`src/rtl/ws2812_serializer_if.sv`:
```
`default_nettype none
// +----------------------------------------------------------------------+
// | Module : ws2812_serializer_if                                        |
// | Brief  : fader-to-serializer byte handshake (trigger/request/color)  |
// | Rev    : 1.0  initial release                                        |
// +----------------------------------------------------------------------+
interface ws2812_serializer_if;
  logic       trigger;
  logic [7:0] color_in;
  logic       data_request;

  modport master (output trigger, output color_in, input data_request);
  modport slave  (input trigger, input color_in, output data_request);
endinterface
`default_nettype wire

```
`src/rtl/ws2812_serializer.sv`:
```
`default_nettype none
// +----------------------------------------------------------------------+
// | Module : ws2812_serializer                                           |
// | Brief  : pulls bytes from the fader and drives one WS2812 NRZ line,  |
// |          MSB first, closing each frame with a low latch gap.         |
// |          Optional: WS2812_TRIGGER_PENDING_EN queues one frame.       |
// | Rev    : 1.0  initial release                                        |
// +----------------------------------------------------------------------+
module ws2812_serializer #(
  parameter int LED_COUNT    = 8,
  parameter int T0H          = 4,
  parameter int T1H          = 10,
  parameter int TBIT         = 15,
  parameter int RESET_CYCLES = 720,
  parameter int REQ_LATENCY  = 1
) (
  input  wire logic          clk,
  input  wire logic          rst_n,
  ws2812_serializer_if.slave src,
  output logic               ws_out,
  output logic               busy,
  output logic               frame_done
);

  localparam int NBYTES = LED_COUNT * 3;
  localparam int BYTE_W = (NBYTES > 1) ? $clog2(NBYTES) : 1;
  localparam int CYC_W  = $clog2(TBIT);
  localparam int LAT_W  = (RESET_CYCLES > 1) ? $clog2(RESET_CYCLES) : 1;

  localparam logic [1:0] S_IDLE  = 2'd0;
  localparam logic [1:0] S_FETCH = 2'd1;
  localparam logic [1:0] S_SHIFT = 2'd2;
  localparam logic [1:0] S_LATCH = 2'd3;

  logic [1:0]        state_q,    state_d;
  logic [CYC_W-1:0]  cyc_q,      cyc_d;
  logic [2:0]        bit_idx_q,  bit_idx_d;
  logic [BYTE_W-1:0] byte_cnt_q, byte_cnt_d;
  logic [LAT_W-1:0]  latch_q,    latch_d;
  logic [7:0]        shift_q,    shift_d;
  logic [7:0]        next_q,     next_d;
  logic              ws_out_q,   ws_out_d;
  logic              busy_q,     busy_d;
  logic              done_q,     done_d;
  logic              req_q,      req_d;

  logic bit_end, fetch_done, last_byte, latch_end, restart;

  assign bit_end    = (cyc_q == CYC_W'(TBIT - 1));
  assign fetch_done = (cyc_q == CYC_W'(REQ_LATENCY));
  assign last_byte  = (byte_cnt_q == BYTE_W'(NBYTES - 1));
  assign latch_end  = (latch_q == LAT_W'(RESET_CYCLES - 1));

`ifdef WS2812_TRIGGER_PENDING_EN
  logic pend_q, pend_d;

  // A trigger on the final latch cycle counts as well, so it is never lost.
  always_comb begin
    pend_d = pend_q;
    if (src.trigger && (state_q != S_IDLE)) pend_d = 1'b1;
    if ((state_q == S_LATCH) && (state_d == S_FETCH)) pend_d = 1'b0;
  end

  always_ff @(posedge clk or negedge rst_n) begin
    if (!rst_n) pend_q <= 1'b0;
    else        pend_q <= pend_d;
  end

  assign restart = pend_q | src.trigger;
`else
  assign restart = 1'b0;
`endif

  always_ff @(posedge clk or negedge rst_n) begin
    if (!rst_n) begin
      state_q    <= S_IDLE;
      cyc_q      <= '0;
      bit_idx_q  <= '0;
      byte_cnt_q <= '0;
      latch_q    <= '0;
      shift_q    <= '0;
      next_q     <= '0;
      ws_out_q   <= 1'b0;
      busy_q     <= 1'b0;
      done_q     <= 1'b0;
      req_q      <= 1'b0;
    end else begin
      state_q    <= state_d;
      cyc_q      <= cyc_d;
      bit_idx_q  <= bit_idx_d;
      byte_cnt_q <= byte_cnt_d;
      latch_q    <= latch_d;
      shift_q    <= shift_d;
      next_q     <= next_d;
      ws_out_q   <= ws_out_d;
      busy_q     <= busy_d;
      done_q     <= done_d;
      req_q      <= req_d;
    end
  end

  always_comb begin
    state_d = state_q;
    case (state_q)
      S_IDLE:  if (src.trigger) state_d = S_FETCH;
      S_FETCH: if (fetch_done) state_d = S_SHIFT;
      S_SHIFT: if (bit_end && (bit_idx_q == 3'd0) && last_byte) state_d = S_LATCH;
      S_LATCH: if (latch_end) state_d = restart ? S_FETCH : S_IDLE;
      default: state_d = S_IDLE;
    endcase
  end

  always_comb begin
    cyc_d      = cyc_q;
    bit_idx_d  = bit_idx_q;
    byte_cnt_d = byte_cnt_q;
    latch_d    = latch_q;
    shift_d    = shift_q;
    next_d     = next_q;
    case (state_q)
      S_FETCH: begin
        cyc_d = cyc_q + 1'b1;
        if (fetch_done) begin
          shift_d   = src.color_in;
          bit_idx_d = 3'd7;
          cyc_d     = '0;
        end
      end
      S_SHIFT: begin
        cyc_d = cyc_q + 1'b1;
        // Prefetched byte arrives while the current byte's LSB is on the line.
        if ((bit_idx_q == 3'd0) && !last_byte && fetch_done) next_d = src.color_in;
        if (bit_end) begin
          cyc_d = '0;
          if (bit_idx_q == 3'd0) begin
            shift_d   = next_q;
            bit_idx_d = 3'd7;
            if (!last_byte) byte_cnt_d = byte_cnt_q + 1'b1;
          end else begin
            shift_d   = {shift_q[6:0], 1'b0};
            bit_idx_d = bit_idx_q - 3'd1;
          end
        end
      end
      S_LATCH: latch_d = latch_q + 1'b1;
      default: ;
    endcase
    if ((state_d == S_FETCH) && (state_q != S_FETCH)) begin
      cyc_d      = '0;
      byte_cnt_d = '0;
    end
    if ((state_d == S_LATCH) && (state_q != S_LATCH)) latch_d = '0;
  end

  // Outputs are registered from next-state values so the line is glitch-free.
  always_comb begin
    busy_d   = (state_d != S_IDLE);
    req_d    = ((state_d == S_FETCH) && (cyc_d == '0)) ||
               ((state_d == S_SHIFT) && (bit_idx_d == 3'd0) && (cyc_d == '0) &&
                (byte_cnt_d != BYTE_W'(NBYTES - 1)));
    ws_out_d = (state_d == S_SHIFT) &&
               (cyc_d < (shift_d[7] ? CYC_W'(T1H) : CYC_W'(T0H)));
    done_d   = (state_d == S_LATCH) && (latch_d == LAT_W'(RESET_CYCLES - 1));
  end

  assign src.data_request = req_q;
  assign ws_out           = ws_out_q;
  assign busy             = busy_q;
  assign frame_done       = done_q;

endmodule
`default_nettype wire

```
`src/flat_wrapper.sv`:
```
// flat-port wrapper written by rule: the top's interface ports become plain ports
module ws2812_serializer_flat 
#(
  parameter int LED_COUNT    = 8,
  parameter int T0H          = 4,
  parameter int T1H          = 10,
  parameter int TBIT         = 15,
  parameter int RESET_CYCLES = 720,
  parameter int REQ_LATENCY  = 1
)
  (clk, rst_n, ws_out, busy, frame_done, src_trigger, src_color_in, src_data_request);
  ws2812_serializer_if src_i ();
  input  wire logic clk;
  input  wire logic rst_n;
  output logic ws_out;
  output logic busy;
  output logic frame_done;
  input wire logic [$bits(src_i.trigger)-1:0] src_trigger;
  input wire logic [$bits(src_i.color_in)-1:0] src_color_in;
  output wire logic [$bits(src_i.data_request)-1:0] src_data_request;
  assign src_i.trigger = src_trigger;
  assign src_i.color_in = src_color_in;
  assign src_data_request = src_i.data_request;
  ws2812_serializer #(.LED_COUNT(LED_COUNT), .T0H(T0H), .T1H(T1H), .TBIT(TBIT), .RESET_CYCLES(RESET_CYCLES), .REQ_LATENCY(REQ_LATENCY)) u_core (.clk(clk), .rst_n(rst_n), .src(src_i), .ws_out(ws_out), .busy(busy), .frame_done(frame_done));
endmodule
```
`config.mk`:
```
export PLATFORM = asap7
export DESIGN_NAME = ws2812_serializer_flat
export DESIGN_NICKNAME = d
export VERILOG_FILES = /design/src/rtl/ws2812_serializer_if.sv /design/src/rtl/ws2812_serializer.sv /design/src/flat_wrapper.sv
export SDC_FILE = /design/constraint.sdc
export NUM_CORES = 1
export LEC_CHECK = 0
export ABC_CLOCK_PERIOD_IN_PS = 409
export BUFFER_PORTS_ARGS = -buffer_cell BUFx2_ASAP7_75t_R
export CORE_ASPECT_RATIO = 0.6
export CORE_UTILIZATION = 48
export CORNER = TC
export DETAILED_ROUTE_END_ITERATION = 16
export GPL_TIMING_DRIVEN = 0
export MAX_ROUTING_LAYER = M5
export PLACE_DENSITY_LB_ADDON = 0.12
export SYNTH_ARGS = -nofsm -noshare
export SYNTH_HDL_FRONTEND = slang
export SYNTH_SLANG_ARGS = --single-unit
```
`constraint.sdc`:
```
# times in ps, capacitances in fF
create_clock -name clk -period 409 [get_ports clk]
set_input_delay 0 -clock clk [delete_from_list [all_inputs] [get_ports clk]]
set_output_delay 0 -clock clk [all_outputs]
set_load 10 [all_outputs]
```
`asap7_excerpts/config.mk`:
```
# Excerpt of asap7/config.mk
# The design's config.mk overrides what is set with ?=.
export DONT_USE_CELLS          = *x1p*_ASAP7* *xp*_ASAP7*
export DONT_USE_CELLS          += SDF* ICG*
export MIN_ROUTING_LAYER       ?= M2
export MIN_CLK_ROUTING_LAYER   ?= M4
export MAX_ROUTING_LAYER       ?= M7
```
`asap7_excerpts/tech.lef`:
```
# Excerpt of asap7/lef/asap7_tech_1x_201209.lef
LAYER M2
  TYPE ROUTING ;
  DIRECTION HORIZONTAL ;
  WIDTH 0.018 ;
  PITCH 0.045 0.036 ;
END M2
LAYER M3
  TYPE ROUTING ;
  DIRECTION VERTICAL ;
  PITCH 0.036 ;
  WIDTH 0.018 ;
END M3
LAYER M4
  TYPE ROUTING ;
  DIRECTION HORIZONTAL ;
  PITCH 0.048 ;
  WIDTH 0.024 ;
END M4
LAYER M5
  TYPE ROUTING ;
  DIRECTION VERTICAL ;
  PITCH 0.048 ;
  WIDTH 0.024 ;
END M5
LAYER M6
  TYPE ROUTING ;
  DIRECTION HORIZONTAL ;
  PITCH 0.064 ;
  WIDTH 0.032 ;
END M6
LAYER M7
  TYPE ROUTING ;
  DIRECTION VERTICAL ;
  PITCH 0.064 ;
  WIDTH 0.032 ;
  TYPE ROUTING ;
  DIRECTION VERTICAL ;
END M7
# Excerpt of asap7/lef/asap7sc7p5t_28_R_1x_220121a.lef
SITE asap7sc7p5t
  CLASS CORE ;
  SIZE 0.054 BY 0.270 ;
END asap7sc7p5t
```
`asap7_excerpts/setRC.tcl`:
```
# Excerpt of asap7/setRC.tcl
# kohm/um and fF/um, for estimates until the routed wires are extracted.
set_layer_rc -layer M2 -resistance 4.62311E-02 -capacitance 1.84542E-01
set_layer_rc -layer M3 -resistance 3.63251E-02 -capacitance 1.53955E-01
set_layer_rc -layer M4 -resistance 2.03083E-02 -capacitance 1.89434E-01
set_layer_rc -layer M5 -resistance 1.93005E-02 -capacitance 1.71593E-01
set_layer_rc -layer M6 -resistance 1.18619E-02 -capacitance 1.76146E-01
set_layer_rc -layer M7 -resistance 1.25311E-02 -capacitance 1.47030E-01
set_wire_rc -signal -resistance 3.23151E-02 -capacitance 1.73323E-01
set_wire_rc -clock -resistance 5.13971E-02 -capacitance 1.44549E-01
```
`asap7_excerpts/cells.lib`:
```
/* An excerpt, not the whole library; the values are those that the flow read. It holds, for a
   selection of cell families, the type with the most instances after synthesis (run 1). Some cells
   of the worst setup path after layout (run 1) are included. Delay tables are given for some arcs
   of that path. Where several tables fit an arc's edges, the slowest sets its delay; tables that
   set no delay on this path are left out. The other tables are samples, cut to their first index
   points. Units and nominal conditions, the same in each file, are given once. Everything else is
   left out. */
/* asap7/lib/NLDM/asap7sc7p5t_INVBUF_RVT_TT_nldm_220122.lib.gz */
library (asap7sc7p5t_INVBUF_RVT_TT_nldm_211120) {
  delay_model : table_lookup;
  capacitive_load_unit (1,ff);
  leakage_power_unit : "1pW";
  time_unit : "1ps";
  voltage_unit : "1V";
  nom_temperature : 25;
  nom_voltage : 0.7;
  operating_conditions (PVT_0P7V_25C) {
    process : 1;
    temperature : 25;
    voltage : 0.7;
  }
  cell (INVx1_ASAP7_75t_R) {
    area : 0.04374;
    leakage_power () {
      value : 51.1588;
    }
    pin (Y) {
      direction : output;
      function : "!A";
      max_capacitance : 46.08;
    }
    pin (A) {
      direction : input;
      capacitance : 0.619928;
    }
  }
}
/* asap7/lib/NLDM/asap7sc7p5t_SEQ_RVT_TT_nldm_220123.lib */
library (asap7sc7p5t_SEQ_RVT_TT_nldm_220123) {
  power_lut_template (passive_power_template_7x1) {
    variable_1 : input_transition_time;
  }
  cell (DFFASRHQNx1_ASAP7_75t_R) {
    area : 0.37908;
    leakage_power () {
      value : 288.555;
    }
    pin (QN) {
      direction : output;
      function : "IQN";
      max_capacitance : 46.08;
    }
    pin (CLK) {
      direction : input;
      capacitance : 0.462899;
      internal_power () {
        when : "(!D * !RESETN * !SETN * !QN)";
        rise_power (passive_power_template_7x1) {
          index_1 ("5, 10, 20");
          values ( \
            "0.267014, 0.264108, 0.259228" \
          );
        }
      }
    }
    pin (D) {
      direction : input;
      capacitance : 0.561679;
    }
    pin (RESETN) {
      direction : input;
      capacitance : 0.73979;
    }
    pin (SETN) {
      direction : input;
      capacitance : 1.07945;
    }
    ff (IQN,IQNN) {
      clear : "!SETN";
      clocked_on : "CLK";
      next_state : "!D";
      preset : "!RESETN";
    }
  }
}
/* asap7/lib/NLDM/asap7sc7p5t_SIMPLE_RVT_TT_nldm_211120.lib.gz */
library (asap7sc7p5t_SIMPLE_RVT_TT_nldm_211120) {
  lu_table_template (delay_template_7x7_x1) {
    variable_1 : input_net_transition;
    variable_2 : total_output_net_capacitance;
  }
  power_lut_template (power_template_7x7_x1) {
    variable_1 : input_transition_time;
    variable_2 : total_output_net_capacitance;
  }
  cell (AND2x4_ASAP7_75t_R) {
    area : 0.1458;
    pin (Y) {
      direction : output;
      function : "(A * B)";
      max_capacitance : 184.32;
      timing () {
        related_pin : "B";
        timing_sense : positive_unate;
        timing_type : combinational;
        cell_rise (delay_template_7x7_x1) {
          index_1 ("5, 10, 20, 40, 80, 160, 320");
          index_2 ("2.88, 5.76, 11.52, 23.04, 46.08, 92.16, 184.32");
          values ( \
            "18.6756, 22.2682, 28.5449, 40.2857, 63.2685, 109.031, 200.424", \
            "20.1789, 23.7591, 30.0405, 41.7883, 64.7817, 110.548, 201.936", \
            "23.3771, 26.9482, 33.2286, 44.9868, 67.9941, 113.772, 205.17", \
            "28.2726, 31.9331, 38.3142, 50.109, 73.11, 118.879, 210.289", \
            "34.775, 38.4717, 44.768, 56.6828, 79.77, 125.643, 216.998", \
            "43.2358, 47.1337, 53.5716, 65.3114, 88.4222, 134.665, 225.958", \
            "53.4335, 57.8262, 64.5998, 76.3532, 99.2799, 145.099, 236.736" \
          );
        }
      }
    }
    pin (A) {
      direction : input;
      capacitance : 1.02282;
    }
    pin (B) {
      direction : input;
      capacitance : 0.986417;
    }
  }
  cell (NAND2x1_ASAP7_75t_R) {
    area : 0.08748;
    leakage_power () {
      value : 91.2355;
    }
    pin (Y) {
      direction : output;
      function : "(!A) + (!B)";
      max_capacitance : 46.08;
    }
    pin (A) {
      direction : input;
      capacitance : 0.990183;
    }
    pin (B) {
      direction : input;
      capacitance : 0.990331;
    }
  }
  cell (NOR2x1_ASAP7_75t_R) {
    area : 0.08748;
    leakage_power () {
      value : 82.0628;
    }
    pin (Y) {
      direction : output;
      function : "(!A * !B)";
      max_capacitance : 46.08;
      internal_power () {
        related_pin : "B";
        rise_power (power_template_7x7_x1) {
          index_1 ("5, 10");
          index_2 ("0.72, 1.44, 2.88");
          values ( \
            "0.228081, 0.232551, 0.235763", \
            "0.22085, 0.227728, 0.229636" \
          );
        }
      }
    }
    pin (A) {
      direction : input;
      capacitance : 1.00136;
    }
    pin (B) {
      direction : input;
      capacitance : 1.01718;
    }
  }
  cell (OR3x1_ASAP7_75t_R) {
    area : 0.08748;
    pin (Y) {
      direction : output;
      function : "(A) + (B) + (C)";
      max_capacitance : 46.08;
      timing () {
        related_pin : "C";
        timing_sense : positive_unate;
        timing_type : combinational;
        cell_fall (delay_template_7x7_x1) {
          index_1 ("5, 10, 20, 40, 80, 160, 320");
          index_2 ("0.72, 1.44, 2.88, 5.76, 11.52, 23.04, 46.08");
          values ( \
            "27.9606, 31.5357, 37.4773, 47.77, 66.8839, 104.335, 178.991", \
            "29.074, 32.6708, 38.621, 48.8835, 68.0187, 105.477, 180.134", \
            "31.1625, 34.7543, 40.6799, 50.9759, 70.111, 107.56, 182.219", \
            "34.8504, 38.4776, 44.4442, 54.7112, 73.8859, 111.315, 185.969", \
            "40.131, 43.9123, 50.0861, 60.5315, 79.814, 117.305, 191.944", \
            "47.9471, 51.9898, 58.5046, 69.3361, 88.8213, 126.511, 201.259", \
            "60.1479, 64.6324, 71.6151, 82.9485, 102.859, 140.383, 215.225" \
          );
        }
      }
    }
    pin (A) {
      direction : input;
      capacitance : 0.591509;
    }
    pin (B) {
      direction : input;
      capacitance : 0.553062;
    }
    pin (C) {
      direction : input;
      capacitance : 0.553348;
    }
  }
  cell (XOR2x2_ASAP7_75t_R) {
    area : 0.16038;
    pin (Y) {
      direction : output;
      function : "(A * !B) + (!A * B)";
      max_capacitance : 92.16;
      timing () {
        related_pin : "B";
        timing_sense : negative_unate;
        timing_type : combinational;
        when : "A";
        cell_rise (delay_template_7x7_x1) {
          index_1 ("5, 10, 20, 40, 80, 160, 320");
          index_2 ("1.44, 2.88, 5.76, 11.52, 23.04, 46.08, 92.16");
          values ( \
            "32.5345, 36.3248, 42.84, 54.7157, 77.7193, 123.356, 214.509", \
            "34.2749, 38.0655, 44.5554, 56.4433, 79.4343, 125.095, 216.234", \
            "37.7394, 41.5295, 48.0387, 59.902, 82.9035, 128.555, 219.702", \
            "43.6157, 47.4716, 53.9766, 65.8144, 88.7999, 134.452, 225.6", \
            "52.0016, 55.7896, 62.2897, 74.1808, 97.1982, 142.854, 233.986", \
            "63.9462, 67.7605, 74.2719, 86.1931, 109.219, 154.952, 246.014", \
            "81.2097, 85.0174, 91.5746, 103.507, 126.559, 172.199, 263.328" \
          );
        }
      }
    }
    pin (A) {
      direction : input;
      capacitance : 0.920837;
    }
    pin (B) {
      direction : input;
      capacitance : 0.972031;
    }
  }
}
```
## The excerpt's cells in the synthesized netlist (run 1)

Cells by type:

| library cell | number | area (um2) |
|---|---|---|
| DFFASRHQNx1 | 44 | 16.680 |
| INVx1 | 26 | 1.137 |
| NOR2x1 | 18 | 1.575 |
| NAND2x1 | 16 | 1.400 |
| OR3x1 | 15 | 1.312 |
| XOR2x2 | 5 | 0.802 |
| AND2x4 | 1 | 0.146 |
| other types (27) | 117 | 12.699 |
| all cells | 242 | 35.750 |

## Slew, load and delay along the final worst setup path (run 1)

Loads are pin plus wire capacitance. Wire resistance can move a delay away from a plain table lookup.

| start of the path | value |
|---|---|
| kind | flip-flop to flip-flop |
| clock arrival at the launching flip-flop | 57.1 ps |

Arcs:

| library cell | arc | edge in and out | wire delay to the input (ps) | input slew (ps) | load (fF) | cell delay (ps) | output arrival (ps) |
|---|---|---|---|---|---|---|---|
| DFFASRHQNx1 | CLK->QN | rise->fall | 0.0 | 24.6 | 4.33 | 79.9 | 137.0 |
| OR5x1 | D->Y | fall->fall | 0.6 | 50.2 | 3.37 | 66.6 | 204.2 |
| OR3x1 | C->Y | fall->fall | 0.2 | 36.0 | 4.13 | 47.7 | 252.1 |
| OR3x1 | C->Y | fall->fall | 0.9 | 36.9 | 4.49 | 49.0 | 301.9 |
| OR3x1 | C->Y | fall->fall | 1.2 | 39.9 | 1.67 | 39.4 | 342.5 |
| XOR2x2 | B->Y | fall->rise | 0.1 | 19.4 | 1.03 | 36.4 | 379.1 |
| AND2x4 | B->Y | rise->rise | 0.1 | 11.1 | 0.88 | 18.0 | 397.2 |

| at the end point | value |
|---|---|
| arrival time | 397.3 ps |
| required time | 449.4 ps |
| path slack | 52.1 ps |

==> run summary, run 1 <==
CP required: 449 ps
WP buf/inv: 0
Min-Delay Path Depth: 4
Power Total: 0.506 mW
Final period util: 0.873
# rows: 24
Initial Util: 0.498
Critical path arrival: 397 ps
HPWL after DPL: 474 um
Count of cell types in the netlist: 34
Crit path max fanout: 5
Total grt overflow: 0
Leak Pwr: 30.1 nW
Outcome: completed
Antenna viol nets, final: 0
RSZ-0062 raised after global routing: false
Synthesized flop and latch total: 44
Fraction of layout cells with a size suffix above 1: 0.318
Global Route Usage Sum: 0.0952
Critical path origin: u_core.latch_q[0]
Flop2flop setup slack: 52 ps
Fin util: 0.599
CP Class: reg -> reg
Maximum clock frequency: 2800 MHz
Post-place instance area: 40.1 um2
Synth warnings: 1
# IOs: 15
Vias post-DR: 2638
Total clock sinks: 44
Seq/Total Area, Yosys: 0.467
P&R area growth vs syn: 20.3%
Compound-Gate Fraction of Synth Area: 0.150
Worst VDD drop: 5.84 mV
Cell mode on critical path: OR3x1
Register-to-Register Path Depth: 6
CTS root buffer: BUFx4
Worst-Margin Slew: 200 ps
Port bufs: 14
CP Depth: 6
First-pass GRT wire length: 1.09 mm
Drt pass-1 iters: 4
Vias in the first global route: 2225
Final wirelength: 670 um
Fin. Hold Viols: 0
Final Max Tran Viols: 0
HP Class: in -> reg
Post-Syn Instances: 242
Maxcap violations: 0
Xor/xnor cell area share of the yosys netlist: 0.0498
Worst Skew: 3.97 ps
Mapped cell area: 35.8 um2
Antenna diodes: 0
Main combinational cell family by area after synthesis: simple AND/OR/NAND/NOR gates
CTS Buffer Depth: 2
Crit path max-delay family: simple AND/OR/NAND/NOR gates
1st-iter DRT viols: 67
Critical Path End: u_core.latch_q[9]
Post-synth ARST share: 1.00
Die ar.: 114 um2
Worst-path clk slew: 25 ps
H-tree levels: 2
Pwr/cell area: 11800 nW/um2
Setup TNS: 0 ps
Highest-count cells in the layout ignoring fill and taps: BUFx2, DFFASRHQNx1, TIEHIx1, INVx1, NOR2x1
Capture point of the worst reg-to-reg path: u_core.latch_q[9]
Most common cell after layout, fill and taps aside: BUFx2
Adder-cell share of the synthesized area: 0
Critical Path Start Type: register
Simple-gate share of the synthesized area: 0.269
Worst skew pair latency: 57 ps
Main synth FF type: DFFASRHQNx1
TritonCTS clock tree: done
R2R Path Start: u_core.latch_q[0]
Period minus WS final: 357 ps
Drt wl/cell: 1.74 um
Pin count of the biggest net entering global routing: 45
Inserted Clock Buffers: 5
GPL Wtd Cong: 0.607
Crit end category: register
Vias/cell: 6.87
Crit path cell chain: OR5x1, OR3x1, OR3x1, OR3x1, XOR2x2, AND2x4
Final setup viols: 0
Synthesized area per cell: 0.148 um2
Final Cell Area: 43.0 um2
Max incr delay on CP: 80 ps
Number of remaining DRC errors: 0
Die width: 13.1 um
Slew HR: 0.376
Die height: 8.69 um
Slowest CP cell: DFFASRHQNx1
Nets@finish: 346
Placeable Area: 71.7 um2
## synthesized netlist by cell type (6+ instances only)
cell type,instances,area (um2)
OR4x1,13,1.33
BUFx2,8,0.583
NOR2x1,18,1.57
INVx1,26,1.14
DFFASRHQNx1,44,16.7
AO21x1,9,0.787
AND3x1,12,1.05
AND4x1,6,0.612
OA211x2,10,1.17
OA21x2,6,0.612
OR3x1,15,1.31
AO221x1,8,1.17
NAND2x1,16,1.40
## metrics by stage
step                      setup WS [ps]  hold WS [ps]  instances
final                              52.1          1.83        384
after global routing               48.7         0.213        384
after CTS                          58.6         0.192        382
after detailed placement           63.6          27.0        347
after global placement             64.2          26.1        347
after floorplan                    79.5         -21.2        285
## metal layers
layer | global-route usage | wire length, um | vias to the layer above | part of all wire
M2 | 0.199 | 295 | 1447 | 0.44
M5 | 0.0179 | 13 | 0 | 0.019
M7 | - | 0 | - | 0
M6 | - | 0 | 0 | 0
M4 | 0.0287 | 80 | 16 | 0.12
M1 | - | - | 988 | -
M3 | 0.117 | 280 | 187 | 0.42
## cell type report
cell class | instances | area [um2]
Timing Repair Buffer | 43 | 3.13
Inverter | 27 | 1.20
Buffer | 13 | 1.08
Sequential cell | 44 | 16.7
Multi-Input combinational cell | 157 | 16.8
Tie cell | 44 | 1.92
Clock buffer | 8 | 0.831
Fill cell | 406 | 28.7
Tap cell | 48 | 1.40
## registers in the layout, summed over array words and instances, names as in the netlist
register	cells
u_core.state_q	2
u_core.frame_done	1
u_core.next_q	8
u_core.shift_q	8
u_core.src.data_request	1
u_core.bit_idx_q	3
u_core.ws_out	1
u_core.cyc_q	4
u_core.latch_q	10
u_core.busy	1
u_core.byte_cnt_q	5
## worst reg2reg max path: stages (launching register included)
cell and delay [ps]:
DFFASRHQNx1 80, OR5x1 67, OR3x1 48, OR3x1 50, OR3x1 41, XOR2x2 37
AND2x4 18
## what timing repair did
| action | CTS | global route |
|---|---|---|
| setup buffers | 0 | 0 |
| hold buffers | 27 | 2 |
| setup endpoints to repair | 0 | 0 |
| hold endpoints to repair | 61 | 2 |
| gates resized for setup | 0 | 0 |
## power breakdown
group	internal (mW)	switching, mW	total, mW
sequential	0.161	0.0332	0.194
combinational	0.117	0.122	0.239
clock	0.0351	0.0384	0.0735
total	0.313	0.193	0.506
## how the worst min path moves through the flow
stage	from	endpoint	slack, ps
after CTS	src_color_in[5]	u_core.shift_q[5]	0.2
final	src_color_in[5]	u_core.shift_q[5]	2
after floorplan	rst_n	u_core.bit_idx_q[0]	-21
after detailed placement	src_color_in[5]	u_core.next_q[5]	27
after global placement	src_color_in[5]	u_core.next_q[5]	26
after global routing	src_color_in[6]	u_core.shift_q[6]	0.2
## cells by family after synthesis
kind of cell | count (synthesis)
other cells | 1
simple gates | 101
buf+inv | 40
xor+xnor | 11
flops | 44
compound gates | 45
Power figures use the tool's default switching activity.
==> inputs of run 2 (changes only) <==
Settings changed: CAP_MARGIN from default to 20, CELL_PAD_IN_SITES_DETAIL_PLACEMENT from default to 1, CELL_PAD_IN_SITES_GLOBAL_PLACEMENT from default to 1, CTS_CLUSTER_DIAMETER from default to 8.
==> run 2 against run 1 <==
The run now ends with negative hold slack unresolved. First-iteration DRC count increased by 81%. Via count increased by 2.2%. Design area increased by 0.24%. Clock-buffer cell count decreased by 1. Critical path type unchanged.
==> run summary, run 2 (synthesized netlist as in run 1, its figures left out) <==
Vias in the first global route: 2352 (+5.7%)
Pwr/cell area: 11900 nW/um2 (+0.71%)
Critical path origin: u_core.byte_cnt_q[0]
TritonCTS clock tree: done
Crit path cell chain: OR3x1, OR3x1, AND5x1, BUFx2, NOR2x1, AO21x1, BUFx2
CP Class: reg -> reg
Violations in the final reports: negative hold slack
WL M2: 336 um (+14%)
Total clock sinks: 44 (unchanged)
Power Total: 0.511 mW (+0.95%)
Global Route Usage Sum: 0.105 (+0.00985)
Final Max Tran Viols: 0 (unchanged)
Crit end category: register
Most common cell after layout, fill and taps aside: BUFx2
Comb pwr share: 0.469 (-0.003)
Fraction of layout cells with a size suffix above 1: 0.320 (+0.00202)
Critical Path End: u_core.next_q[7]
Net Switching: 0.198 mW (+2.4%)
Maximum clock frequency: 2810 MHz (+0.21%)
Maxcap violations: 0 (unchanged)
P&R area growth vs syn: 20.6%
Fill count: 536 (+32%)
Pint: 0.313 mW (about the same)
Slowest CP cell: DFFASRHQNx1
Top reg by flops: u_core.latch_q
Final setup viols: 0 (unchanged)
Max incr delay on CP: 82 ps (+3 ps)
Placeable Area: 71.7 um2 (unchanged)
Critical path arrival: 398 ps (about the same)
CTS Buffer Depth: 2 (unchanged)
RSZ-0062 raised after global routing: false
Die width: 13.1 um (unchanged)
Placed Instances: 347 (unchanged)
Highest-count cells in the layout ignoring fill and taps: BUFx2, DFFASRHQNx1, TIEHIx1, INVx1, NOR2x1
Max FFs per register: 10 (unchanged)
HPWL after DPL: 520 um (+9.7%)
Nets@finish: 347 (+0.29%)
Flop2flop setup slack: 53 ps (about the same)
Post-CTS resize count: 0 (unchanged)
Outcome: complete, but fails checks
Register-to-Register Path Depth: 7 (+1)
GPL Wtd Cong: 0.594 (-2.2%)
Vias/cell: 7.00 (+1.9%)
Drt pass-1 iters: 4 (unchanged)
Final Cell Area: 43.1 um2 (+0.24%)
CTS root buffer: BUFx4
Pin count of the biggest net entering global routing: 39 (-13%)
# IOs: 15 (unchanged)
Leak Pwr: 30.2 nW (+0.30%)
Worst Skew: 4.01 ps (+0.0402 ps)
Number of remaining DRC errors: 0 (unchanged)
Min-Delay Path Depth: 4 (unchanged)
Antenna diodes: 0 (unchanged)
Worst-path clk slew: 26 ps (about the same)
# rows: 24 (unchanged)
Fin. Hold Viols: 1 (+1)
Sw Share: 0.387 (+0.00536)
Setup TNS: 0 ps (unchanged)
Capture point of the worst reg-to-reg path: u_core.next_q[7]
Period minus WS final: 356 ps (-0.756 ps)
Clock power share: 0.151 (+0.006)
Port bufs: 14 (unchanged)
Initial Util: 0.498 (unchanged)
Hold buffers post-CTS: 30 (+11%)
1st-iter DRT viols: 121 (+81%)
Worst VDD drop: 5.40 mV (-7.5%)
Register share of total power: 0.380 (-0.003)
Antenna viol nets, final: 0 (unchanged)
R2R Path Start: u_core.byte_cnt_q[0]
H-tree levels: 2 (unchanged)
Final wirelength: 756 um (+13%)
Largest registers: u_core.latch_q: 10 flops, u_core.next_q: 8 flops, u_core.shift_q: 8 flops
Total grt overflow: 0 (unchanged)
Finished Layout Cells: 385 (+0.26%)
M3 wire len: 329 um (+18%)
CP required: 451 ps (+2 ps)
Slew HR: 0.463 (+0.0870)
Die ar.: 114 um2 (unchanged)
First-pass GRT wire length: 1.19 mm (+9.7%)
WL M4: 75 um (-6.3%)
Final period util: 0.871 (-0.00185)
Hold WS: -0.343 ps (-2.18 ps)
HP Class: in -> reg
Drt wl/cell: 1.96 um (+13%)
Post-place instance area: 40.1 um2 (unchanged)
Die height: 8.69 um (unchanged)
Crit path max fanout: 10 (+5)
Worst skew pair latency: 58 ps (about the same)
Fin util: 0.601 (+0.00142)
Inserted Clock Buffers: 5 (unchanged)
Worst-Margin Slew: 172 ps (-27.8 ps)
Critical Path Start Type: register
Vias post-DR: 2696 (+2.2%)
Post-CTS Setup Bufs: 0 (unchanged)
-- run 2: changes by cell type in the layout (fill, tap and decap cells not counted) --
cell	change
BUFx8	-1
INVx3	+1
BUFx10	+1
-- run 2: layer usage --
metal | GRT usage | vias up | share of wire
M6 | - | 0 | 0
M7 | - | - | 0
M2 | 0.225 | 1524 | 0.44
M4 | 0.0177 | 18 | 0.099
M5 | 0.0165 | 0 | 0.019
M1 | - | 991 | -
M3 | 0.138 | 163 | 0.44
-- run 2: how the worst min path moves through the flow --
stage,from,to,slack [ps]
5_1_grt,src_color_in[6],u_core.shift_q[6],0.1
4_1_cts,src_color_in[5],u_core.shift_q[5],0.02
6_report,src_color_in[1],u_core.next_q[1],-0.3
3_5_place_dp,src_color_in[5],u_core.next_q[5],27
2_1_floorplan,rst_n,u_core.bit_idx_q[0],-21
3_3_place_gp,src_color_in[3],u_core.next_q[3],26
-- run 2: through the flow --
stage | setup slack, ps | hold slack, ps
3_3_place_gp | 63.9 | 26.2
5_1_grt | 42.9 | 0.0966
4_1_cts | 56.7 | 0.0165
2_1_floorplan | 79.5 | -21.2
6_report | 52.8 | -0.343
3_5_place_dp | 62.1 | 26.7
-- run 2: cell type report --
type / count / area [um2] / share of cell area
multi-input cells: 157 / 16.8 / 0.389
flip-flops and latches: 44 / 16.7 / 0.387
repair buffers: 44 / 3.21 / 0.0744
tie cells: 44 / 1.92 / 0.0447
well taps: 48 / 1.40 / 0.0325
inverters: 27 / 1.20 / 0.0277
plain buffers: 13 / 1.08 / 0.0250
clock buffers: 7 / 0.787 / 0.0183
clock inverters: 1 / 0.0729 / 0.00169
-- run 2: worst max-delay path, delay by kind of cell (launching register included) --
family	cells	cell delay, ps
AO/OA/AOI/OAI	1	18
buffers and inverters	2	69
flip-flops	1	82
AND/OR/NAND/NOR	4	168
-- run 2: power groups by stage --
stage / sequential, mW / combinational, mW / clock (mW)
6_report: 0.194 / 0.240 / 0.0771
5_1_grt: 0.197 / 0.250 / 0.0815
4_1_cts: 0.194 / 0.238 / 0.0779
3_5_place_dp: 0.197 / 0.228 / 0
3_3_place_gp: 0.196 / 0.225 / 0
2_1_floorplan: 0.192 / 0.201 / 0
